File: src/rtl/sipo_deserializer.sv
// Serial-in/parallel-out frame receiver: start bit (1), WIDTH data bits MSB-first, stop bit (0).
// A captured word is presented on p_out with a one-cycle data_valid strobe; bad stop bits pulse frame_err.
module sipo_deserializer #(
  parameter int WIDTH = 4
) (
  input  logic             clk,
  input  logic             rst,
  input  logic             serial_in,
  input  logic             en,
  output logic [WIDTH-1:0] p_out,
  output logic             data_valid,
  output logic             frame_err,
  output logic             busy
);

  localparam int CW = $clog2(WIDTH);

  typedef enum logic [1:0] {
    IDLE  = 2'd0,
    SHIFT = 2'd1,
    STOP  = 2'd2
  } state_t;

  state_t           state, state_nx;
  logic [WIDTH-1:0] shreg, shreg_nx;
  logic [WIDTH-1:0] p_out_nx;
  logic [CW-1:0]    cnt, cnt_nx;
  logic             dv_nx, fe_nx;

  always_comb begin
    state_nx = state;
    shreg_nx = shreg;
    cnt_nx   = cnt;
    p_out_nx = p_out;
    dv_nx    = 1'b0;
    fe_nx    = 1'b0;
    if (en) begin
      case (state)
        IDLE: begin
          if (serial_in) begin
            state_nx = SHIFT;
            cnt_nx   = '0;
          end
        end
        SHIFT: begin
          shreg_nx = {shreg[WIDTH-2:0], serial_in};
          // Counter saturates at WIDTH-1; the last data bit moves us to STOP.
          if (cnt == CW'(WIDTH - 1)) begin
            state_nx = STOP;
          end else begin
            cnt_nx = cnt + CW'(1);
          end
        end
        STOP: begin
          // A 1 here is a framing error, never a fresh start bit.
          if (serial_in) begin
            fe_nx = 1'b1;
          end else begin
            p_out_nx = shreg;
            dv_nx    = 1'b1;
          end
          state_nx = IDLE;
        end
        default: state_nx = IDLE;
      endcase
    end
  end

  always_ff @(posedge clk) begin
    if (rst) begin
      state      <= IDLE;
      shreg      <= '0;
      cnt        <= '0;
      p_out      <= '0;
      data_valid <= 1'b0;
      frame_err  <= 1'b0;
      busy       <= 1'b0;
    end else begin
      state      <= state_nx;
      shreg      <= shreg_nx;
      cnt        <= cnt_nx;
      p_out      <= p_out_nx;
      data_valid <= dv_nx;
      frame_err  <= fe_nx;
      busy       <= (state_nx != IDLE);
    end
  end

endmodule

File: config.mk
export PLATFORM = asap7
export DESIGN_NAME = sipo_deserializer
export DESIGN_NICKNAME = d
export VERILOG_FILES = /design/src/rtl/sipo_deserializer.sv
export SDC_FILE = /design/constraint.sdc
export NUM_CORES = 1
export LEC_CHECK = 0
export BUFFER_PORTS_ARGS = -buffer_cell BUFx2_ASAP7_75t_R
export CAP_MARGIN = 10
export CORE_MARGIN = 1
export CORE_UTILIZATION = 56
export CORNER = TC
export CTS_CLUSTER_SIZE = 24
export DETAILED_ROUTE_END_ITERATION = 6
export PLACE_DENSITY_LB_ADDON = 0.15
export RECOVER_POWER = 50
export SLEW_MARGIN = 30
export SYNTH_ARGS = -nofsm -noshare
export SYNTH_HDL_FRONTEND = slang
export SYNTH_SLANG_ARGS = --single-unit
File: constraint.sdc
# times in ps, capacitances in fF
create_clock -name clk -period 480 [get_ports clk]
set_clock_uncertainty 5 [all_clocks]
set_input_delay 24 -clock clk [delete_from_list [all_inputs] [get_ports clk]]
set_output_delay 24 -clock clk [all_outputs]
set_load 1 [all_outputs]
======== Word level (Yosys, flattened, before mapping) ========
Cells that the tools add are included.
word-level totals
  memories ................................ 0
  memory bits (read-only) ................. 0
  latch bits .............................. 0
  flip-flop bits (word level) ............. 15
  RAM bits ................................ 0
  logic and storage cells ................. 32
  output and inout bits ................... 7
  input bits .............................. 4
operators by class
  $lt $le $gt $ge ......................... 0
  equal/unequal tests ..................... 5
  shifts and indexed selects .............. 0
  bitwise logic cells ..................... 3
  $mul .................................... 0
  mux-type cells .......................... 9
  div/mod/pow operators ................... 0
  $add $sub $neg .......................... 1
  reduce and logical (&&, ||, !) cells .... 7
operators with widths
  cell                                                  count
  two-way mux 2 bit                                     5
  one-hot mux 2 bit (2 select lines)                    2
  equality test 2 bit (second input constant)           2
  inequality test 2 bit (second input constant)         2
  AND reduction 4 bit                                   1
  nonzero test 2 bit                                    2
  inverter 1 bit                                        3
  AND reduction 3 bit                                   1
  OR reduction 3 bit                                    1
  adder 2 x 1 -> 2 bit (second input constant)          1
  equality test 2 x 1 -> 1 bit (second input constant)  1
  zero test 2 bit                                       1
  two-way mux 1 bit                                     2
  AND reduction 2 bit                                   1

======== Logic depth before layout (Yosys ltp) ========
Gate-level depths: netlist (run 1).
  word-level depth ........................ 5
  mapped depth ............................ 6
  depth with buffers taken out ............ 4

======== Least setup slack after synthesis (run 1) ========
OpenSTA, ideal clock, no wires.
  path kind ............................... register -> register
  start point ............................. register state[0]
  end point ............................... register p_out[0]
  library setup time ...................... 20.1 ps
  setup slack ............................. 267.9 ps
  stages on the path, launching flop included .. 7
  period minus slack after synthesis ...... 212.1 ps
  data required time ...................... 454.9 ps
  arrival time ............................ 186.9 ps
  buffers on the path ..................... 2
  cells stage by stage .................... DFFHQNx1 > BUFx6f > INVx1 > OR4x1 > BUFx2 > NAND2x1 > OA211x2
between the ends
  longest elaborated chain between the ends .. 2
RTL lines
  item                                  RTL line  text
  from (decl)                           24        state_t state, state_nx;
  from (signal assigned)                79        state <= state_nx;
  equality test 2 bit                   38        case (state)
  AND reduction 3 bit (no source line)  --
  to (signal assigned)                  82        p_out <= p_out_nx;
  to (decl)                             10        output logic [WIDTH-1:0] p_out,
No other way between the ends.
A chain may end at the register's enable or synchronous reset.

======== Worst setup path in the final report (run 1) ========
  start point ............................. register state[0]
  end point ............................... register p_out[2]
The elaborated chain is that of the path after synthesis.

==> results of run 1 <==
[kinds of logic after synthesis]
kind of cell,Yosys count,synth area share
buf+inv,20,0.114
compound gates,14,0.175
simple gates,22,0.228
flops,15,0.482
[cells in the mapped netlist]
cell / instances
NAND2x1: 7
AO21x2: 1
AND5x1: 1
DFFHQNx1: 15
OAI21x1: 1
AND2x2: 2
OR3x1: 1
OA21x2: 2
OA211x2: 10
OR4x1: 4
NOR2x1: 4
OR5x1: 2
BUFx2: 2
INVx1: 17
BUFx6f: 1
AND3x1: 1
[report_power, final]
| part | switching (mW) | leakage [nW] | internal (mW) |
|---|---|---|---|
| combinational | 0.00258 | 5.84 | 0.00236 |
| sequential | 0.000882 | 3.31 | 0.0380 |
| clock | 0.0113 | 0.273 | 0.00848 |
[area by class of cell]
class,count,area share
flip-flops and latches,15,0.407
clock buffers,4,0.0271
well taps,28,0.0759
multi-input cells,36,0.340
repair buffers,12,0.0813
inverters,17,0.0691
[timing repair]
item / CTS / global route
resized for setup: 0 / 0
endpoints found under the hold margin: 4 / 0
hold buffers: 2 / 0
[sequential cells by signal, summed over array words and instances (netlist names)]
| register | count |
|---|---|
| data_valid | 1 |
| p_out | 4 |
| cnt | 2 |
| state | 2 |
| frame_err | 1 |
| shreg | 4 |
| busy | 1 |
[stage by stage]
step                cells  hold WS (ps)   util
finish                112          6.34  0.712
global route          112          4.29  0.712
CTS                   112          6.31  0.712
detailed placement    106          41.4  0.683
global placement      106          41.3  0.683
floorplan              71          16.2      -
[worst max-delay path by stage]
stage             start  endpoint  slack [ps]  cells after the start
2_1_floorplan  state[0]  p_out[0]         268                      6
3_3_place_gp   state[0]  p_out[2]         247                      4
3_5_place_dp   state[0]  p_out[3]         245                      4
4_1_cts        state[0]  p_out[2]         245                      4
5_1_grt        state[0]  p_out[0]         234                      4
6_report       state[0]  p_out[2]         243                      4
[cell usage in the layout, fill, tap and decap left out, drive strengths merged]
cell and instances:
NAND2 7, AO21 1, OA21 2, DFFHQN 15, AND2 2, INV 17, OR5 2, AND5 1
OA211 10, NOR2 4, OR3 1, OR4 4, BUF 16, OAI21 1, AND3 1
[per-layer routing]
layer / vias to the layer above / GRT usage / part of all wire
M7: - / 0 / 0
M6: 0 / 0 / 0
M5: 0 / 0.0405 / 0.063
M4: 8 / 0.0263 / 0.11
M3: 35 / 0.0832 / 0.42
M2: 319 / 0.108 / 0.39
M1: 261 / - / -
[tightest hold or removal path: cells and delay by family]
| kind | cells | cell delay, ps |
|---|---|---|
| simple gates | 1 | 12 |
| buf+inv | 2 | 34 |
==> impl_metrics.tcl, run 1 <==
set metrics [dict create \
    critical_path_arrival_ps 263 \
    whs_path_depth 3 \
    yosys.area.top_type "DFFHQNx1" \
    grt_pass1_wl_microns 225 \
    slew-limit-headroom 0.759 \
    h-tree-depth 1 \
    multi_input_area_sq_um 3.66 \
    regArea_sq_um 4.37 \
    clk_latency_ps 42 \
    peakVddDrop_mv 1.73 \
    cts-root-buf "BUFx2" \
    finalPower_mw 0.0636 \
    drt_first_pass_iters 2 \
    fin_setup_tns_ps 0 \
    worstPathRequired_ps 506 \
    diodes 0 \
    final_antenna_net_count 0 \
    place_ws_ps 245 \
    hold_end "cnt[0]" \
    synth_cell_type_count 16 \
    clock.fmax_mhz 4210 \
    reg2regPathDepth 4 \
    min_path_type "input port to register" \
    power_density_nw_per_um2 5910 \
    clockBufferDepth 2 \
    clk_pin_slew_ps 26 \
    start_kind "register" \
    fp.dieW_microns 6.02 \
    cts_tree "done" \
    synth.avg_cell_area_sq_um 0.128 \
    rows 14 \
    setup_slack_ps 243 \
    io_buffers 10 \
    synth_nets 75 \
    drive_gt1_frac 0.369 \
    detailed_place_hpwl_microns 92.7 \
    status "finished clean" \
    cts.sinks 15 \
    die_y_microns 6.02 \
    die_area_sq_um 36.3 \
    synth_warnings 1 \
    crit_slowest_cell "DFFHQNx1" \
    setup_viol 0 \
    cts_setup_buffers 0 \
    avgViaCountPerCell 5.56 \
    route.detailed.drc 0 \
    core_area_sq_um 15.1 \
    cts-buffers-inserted 3 \
    r2r_start "state[0]" \
    reg2reg_to "p_out[2]" \
    num_vias 623 \
    fin_crit_ps 237 \
    min_from "rst" \
    cap_viol_max_count 0 \
    grt_overflow_total 0 \
    grt_max_degree 13 \
    drtIter0Drc 3 \
    crit_family "simple AND/OR/NAND/NOR gates" \
    initial_utilization 0.600 \
    netlist.area_leader.share 0.482 \
    crit_buf_inv 1 \
    m3WireLength_microns 53 \
    first_global_vias 564 \
    drv_slew 0 \
    critical_path.max_fanout 9 \
    layout.nets 89 \
    fillers 81 \
    max_stage_delay_ps 81 \
    fin_area_sq_um 10.8 \
    area_delta_synth_final_pct 18.6 \
    r2r_setup_slack_ps 243 \
    wl_m4_microns 14 \
    drt-m2-wl_microns 49 \
    netlist_area_sq_um 9.07 \
    critPathKind "register to register" \
    leakagePower_nw 9.42 \
    pin_count 11 \
    crit_chain "INVx1 -> OR4x1 -> NAND2x1 -> OA211x2" \
    syn_inst 71 \
    period_share 0.494 \
    ys_seq_area_frac 0.482 \
    synth-seq-cells 15 \
    synth.area.top_cells "DFFHQNx1 48%, OA211x2 13%, INVx1 8.2%, NAND2x1 6.8%, OR4x1 4.5%" \
    finalWirelength_microns 126 \
    wire_per_inst_microns 1.13 \
    grt_usage 0.0516 \
    place_congestion 0.507 \
    hold_viol 0 \
    rsz0062_at_grt "no" \
    worst_setup_path_end_kind "register" \
    worst_slew_pin_slew_ps 77.3 \
    placed_area_sq_um 10.3 \
]
Power figures use the tool's default switching activity.
==> run 2, diff against run 1 <==
Settings changed: CORE_UTILIZATION 56 to 53.
Clock period 480 ps to 240 ps, I/O delays scaled along.
==> run 2 against run 1 <==
Final cell count up 5.4%. Clock power up 100%. Non-clock buffer count up 4. Combinational power up 130%. First-iteration DRC count rose to 7.3 times the previous value. Worst hold slack better by 4.3 ps. Routed wire length up 1.6%. Register-to-register slack worse by 220 ps. Maximum frequency up 8.6%. Count of clock-buffer cells in the layout unchanged. Highest routed layer unchanged.
==> impl_metrics.tcl, run 2 (synthesis results as in run 1) <==
set metrics [dict create \
    h-tree-depth 1 \
    switching_share 0.234 \
    first_global_vias 612 \
    start_kind "register" \
    rsz0062_at_grt "no" \
    finalWirelength_microns 128 \
    die_area_sq_um 37.7 \
    peakVddDrop_mv 2.99 \
    critPathKind "register to register" \
    slew-limit-headroom 0.758 \
    drive_gt1_frac 0.398 \
    worstPathRequired_ps 267 \
    cts-buffers-inserted 3 \
    internal_power_mw 0.0985 \
    clk_latency_ps 43 \
    wire_per_inst_microns 1.08 \
    num_vias 637 \
    rows 15 \
    pin_count 11 \
    final_antenna_net_count 0 \
    fin_crit_ps 218 \
    place_congestion 0.476 \
    fillers 90 \
    area_delta_synth_final_pct 22.7 \
    power_density_nw_per_um2 11600 \
    p_seq_frac 0.602 \
    cts_resized 0 \
    final_common_cell "BUFx2" \
    critical_path_arrival_ps 245 \
    leakagePower_nw 9.84 \
    drt_first_pass_iters 3 \
    avgViaCountPerCell 5.40 \
    path_depth 4 \
    fin_setup_tns_ps 0 \
    grt_overflow_total 0 \
    worst_setup_path_end_kind "register" \
    hold_viol 0 \
    clock.fmax_mhz 4580 \
    crit_family "simple AND/OR/NAND/NOR gates" \
    grt_usage 0.0489 \
    grt_pass1_wl_microns 221 \
    crit_buf_inv 1 \
    detailed_place_hpwl_microns 91.3 \
    switchingPower_mw 0.0301 \
    fp.dieW_microns 6.14 \
    setup_viol 0 \
    route.detailed.drc 0 \
    whs_path_depth 4 \
    cts.sinks 15 \
    diodes 0 \
    die_y_microns 6.14 \
    critical_path.max_fanout 9 \
    min_path_type "input port to register" \
    clk_pin_slew_ps 26 \
    layout.nets 93 \
    grt_max_degree 13 \
    combinationalPowerShare 0.089 \
    crit_slowest_cell "DFFHQNx1" \
    initial_utilization 0.546 \
    core_area_sq_um 16.6 \
    top_regs "p_out: 4 flops, shreg: 4 flops" \
    drtIter0Drc 22 \
    drv_slew 0 \
    worst_slew_pin_slew_ps 77.4 \
    cts-root-buf "BUFx2" \
    cts_setup_buffers 0 \
    final_cell_mix "19 x BUFx2, 17 x INVx1, 15 x DFFHQNx1" \
    max_stage_delay_ps 67 \
    period_share 0.910 \
    setup_slack_ps 21.5 \
    io_buffers 10 \
    clockBufferDepth 2 \
    reg2regPathDepth 4 \
    clockPowerShare 0.309 \
    status "finished clean" \
    cap_viol_max_count 0 \
    cts_tree "done" \
    place_ws_ps 20.4 \
    crit_chain "INVx1 -> OR4x1 -> NAND2x1 -> OA211x2" \
]
run 2: changes by cell type in the layout (fill, tap and decap cells not counted):
cell / previous run / this run
BUFx2: 16 / 19
BUFx3: 0 / 1
run 2: final timing paths:
kind         startpoint  endpoint  slack, ps
max reg2reg    state[0]  p_out[1]         22
min                 rst    cnt[1]         11
min reg2reg    shreg[3]  p_out[3]         71
max            state[0]  p_out[1]         22
run 2: final cells by class:
type,instances,area [sq um],share of cell area
Multi-Input combinational cell,36,3.66,0.329
Tap cell,30,0.875,0.0786
Clock buffer,4,0.292,0.0262
Timing Repair Buffer,16,1.18,0.106
Sequential cell,15,4.37,0.393
Inverter,17,0.744,0.0668
run 2: per-stage QoR:
step                hold slack (ps)  cells   util  total power [mW]  instance area, sq um
global route                   8.42    118  0.669             0.133                  11.1
finish                         10.7    118  0.669             0.129                  11.1
CTS                            9.24    118  0.669             0.129                  11.1
detailed placement             29.0    109  0.630            0.0908                  10.5
global placement               29.4    109  0.630            0.0908                  10.5
floorplan                      4.16     71      -            0.0885                  9.07
run 2: routing by layer:
metal,vias up,track usage,share of wire,wire (microns)
M7,-,0,0,0
M6,0,0,0,0
M5,0,0.0316,0.047,6
M4,9,0.0284,0.12,15
M3,33,0.0854,0.44,56
M2,326,0.0990,0.39,50
M1,269,-,-,-
run 2: repair_timing:
item	4_1_cts	5_1_grt
setup endpoints to repair	0	0
hold buffers	5	0
hold endpoints to repair	5	0
run 2: worst reg2reg max path, delay by kind of cell, from the launching register on:
kind	cells	stage delay, ps
buffers and inverters	1	20
AND/OR/NAND/NOR	2	86
AO/OA/AOI/OAI	1	29
flip-flops	1	67
run 2: power groups by stage:
stage / combinational, mW / clock [mW] / sequential (mW)
after floorplan: 0.00826 / 0 / 0.0802
after global placement: 0.0102 / 0 / 0.0806
after detailed placement: 0.0102 / 0 / 0.0806
after CTS: 0.0113 / 0.0407 / 0.0774
after global routing: 0.0119 / 0.0432 / 0.0774
final: 0.0115 / 0.0398 / 0.0774
==> run 3, diff against run 2 <==
Settings changed: ABC_AREA set to 1, CORE_UTILIZATION 53 to 55, GPL_TIMING_DRIVEN set to 0.
==> run 3 against run 2 <==
Combinational power rose by 63%. Worst hold slack got worse by 7.3 ps. Maximum frequency fell by 2.5%. Largest cell class is now multi-input combinational cells. Critical path type unchanged. Core utilization rose by 1.3 points. First-iteration DRC count fell by 91%. Count of clock-buffer cells in the layout did not move. Sequential power barely moved. Largest power group unchanged. Non-clock buffer count fell by 1. Die area rose by 10%. Setup slack got worse by 5.7 ps. Global-route usage fell by 0.13 points. Area after synthesis rose by 20%.
==> impl_metrics.tcl, run 3 <==
set metrics [dict create \
    synth_nets 89 \
    drtIter0Drc 2 \
    critPathKind "register to register" \
    finalWirelength_microns 140 \
    leakagePower_nw 10.7 \
    core_area_sq_um 18.9 \
    peakVddDrop_mv 3.47 \
    worst_slew_pin_slew_ps 88.5 \
    synth_warnings 1 \
    fin_setup_tns_ps 0 \
    wire_per_inst_microns 1.05 \
    drv_slew 0 \
    synth-seq-cells 15 \
    power_density_nw_per_um2 10600 \
    drt_first_pass_iters 2 \
    rows 16 \
    start_kind "register" \
    route.detailed.drc 0 \
    grt_max_degree 11 \
    cts_resized 0 \
    fin_area_sq_um 12.9 \
    rsz0062_at_grt "no" \
    setup_viol 0 \
    clk_latency_ps 43 \
    ys_seq_area_frac 0.403 \
    wl_m4_microns 7 \
    clk_pin_slew_ps 26 \
    cts_tree "done" \
    placed_cells 126 \
    critical_path_arrival_ps 249 \
    critical_path.max_fanout 6 \
    cts.sinks 15 \
    grt_pass1_wl_microns 249 \
    top_regs "p_out: 4 flops, shreg: 4 flops" \
    fp.dieW_microns 6.44 \
    worstPathRequired_ps 265 \
    layout.nets 106 \
    pin_count 11 \
    h-tree-depth 1 \
    die_area_sq_um 41.5 \
    async_flop_share 0 \
    netlist_area_sq_um 10.9 \
    synth.area.top_cells "DFFHQNx1 40%, AOI21x1 9.7%, NAND2x1 9.7%, NOR2x1 9.7%, INVx1 6.0%" \
    clockBufferDepth 2 \
    final_cell_mix "18 x BUFx2, 15 x INVx1, 15 x DFFHQNx1" \
    synth_cell_type_count 21 \
    hold_viol 0 \
    final_util 0.682 \
    netlist.area_leader.share 0.403 \
    crit_slowest_cell "DFFHQNx1" \
    drt-m2-wl_microns 59 \
    crit_chain "INVx3 -> AND3x1 -> NAND2x2 -> INVx5 -> NAND2x1 -> AOI21x1" \
    slew-limit-headroom 0.723 \
    period_share 0.934 \
    area_delta_synth_final_pct 18.7 \
    worst_setup_path_end_kind "register" \
    fin_crit_ps 224 \
    synth.avg_cell_area_sq_um 0.128 \
    first_global_vias 670 \
    syn_inst 85 \
    fin_cells 133 \
    place_ws_ps 23.8 \
    drive_gt1_frac 0.277 \
    detailed_place_hpwl_microns 108 \
    final_antenna_net_count 0 \
    die_y_microns 6.44 \
    clock.fmax_mhz 4460 \
    m3WireLength_microns 67 \
    final_common_cell "BUFx2" \
    cts-root-buf "BUFx2" \
    cap_viol_max_count 0 \
    min_path_type "input port to register" \
    grt_overflow_total 0 \
    finalPower_mw 0.136 \
    avgViaCountPerCell 5.07 \
    setup_slack_ps 15.8 \
    synth_flop_cell "DFFHQNx1" \
    place_congestion 0.480 \
    ys_top_cells_by_count "15 x DFFHQNx1, 15 x INVx1, 12 x NAND2x1, 12 x NOR2x1, 9 x AOI21x1" \
    placed_area_sq_um 12.5 \
    grt_usage 0.0475 \
    max_stage_delay_ps 81 \
    diodes 0 \
    yosys.area.top_type "DFFHQNx1" \
    timing.hold.ws_ps 3.32 \
    status "finished clean" \
    initial_utilization 0.575 \
    cts-buffers-inserted 3 \
    io_buffers 9 \
    num_vias 674 \
]
run 3: changes by cell type after synthesis, moves of 3 or more:
cell      before  now
OA211x2       10    0
OR4x1          4    0
NOR2x1         4   12
AOI211x1       0    3
AOI21x1        0    9
NAND2x1        7   12
run 3: metal layers:
metal | track usage | part of all wire | vias to the layer above
M7 | 0 | 0 | -
M6 | 0 | 0 | 0
M5 | 0.0290 | 0.043 | 0
M4 | 0.0202 | 0.050 | 10
M3 | 0.0904 | 0.48 | 22
M2 | 0.0949 | 0.42 | 353
M1 | - | - | 289
run 3: cell families (layout without fill, tap and decap cells):
group,Yosys count,count (layout),share of synthesized area
flip-flops,15,15,0.403
AND/OR/NAND/NOR,33,33,0.293
AO/OA/AOI/OAI,15,15,0.179
buffers and inverters,22,38,0.126
run 3: final cells by class:
class	count	area, sq um
buffer	3	0.292
timing repair buffer	12	0.875
tap	32	0.933
fill	107	6.01
inverter	19	1.08
clock buffer	4	0.292
multi-input combinational	48	5.04
sequential	15	4.37
run 3: timing repair:
action	4_1_cts	5_1_grt
hold buffers	3	0
setup buffers	0	0
endpoints found under the hold margin	5	0
run 3: path summary, 6_finish.rpt:
path                  start         to  slack, ps  cells after the start
setup / recovery   state[1]   p_out[3]         16                      6
hold / removal    serial_in  frame_err          3                      3
setup reg to reg   state[1]   p_out[3]         16                      6
hold reg to reg      cnt[1]     cnt[1]         48                      1
run 3: worst max-delay path, delay by kind of cell (launching register included):
kind,cells,cell delay (ps)
AOI/OAI and AO/OA,1,12
and+or+nand+nor,3,74
DFF,1,81
buffers and inverters,2,36
run 3: power by group:
| group | switching, mW | leakage, nW | total, mW | internal (mW) |
|---|---|---|---|---|
| combinational | 0.0116 | 7.14 | 0.0188 | 0.00712 |
| sequential | 0.000955 | 3.31 | 0.0772 | 0.0762 |
| clock | 0.0233 | 0.273 | 0.0403 | 0.0170 |
| total | 0.0359 | 10.7 | 0.136 | 0.100 |
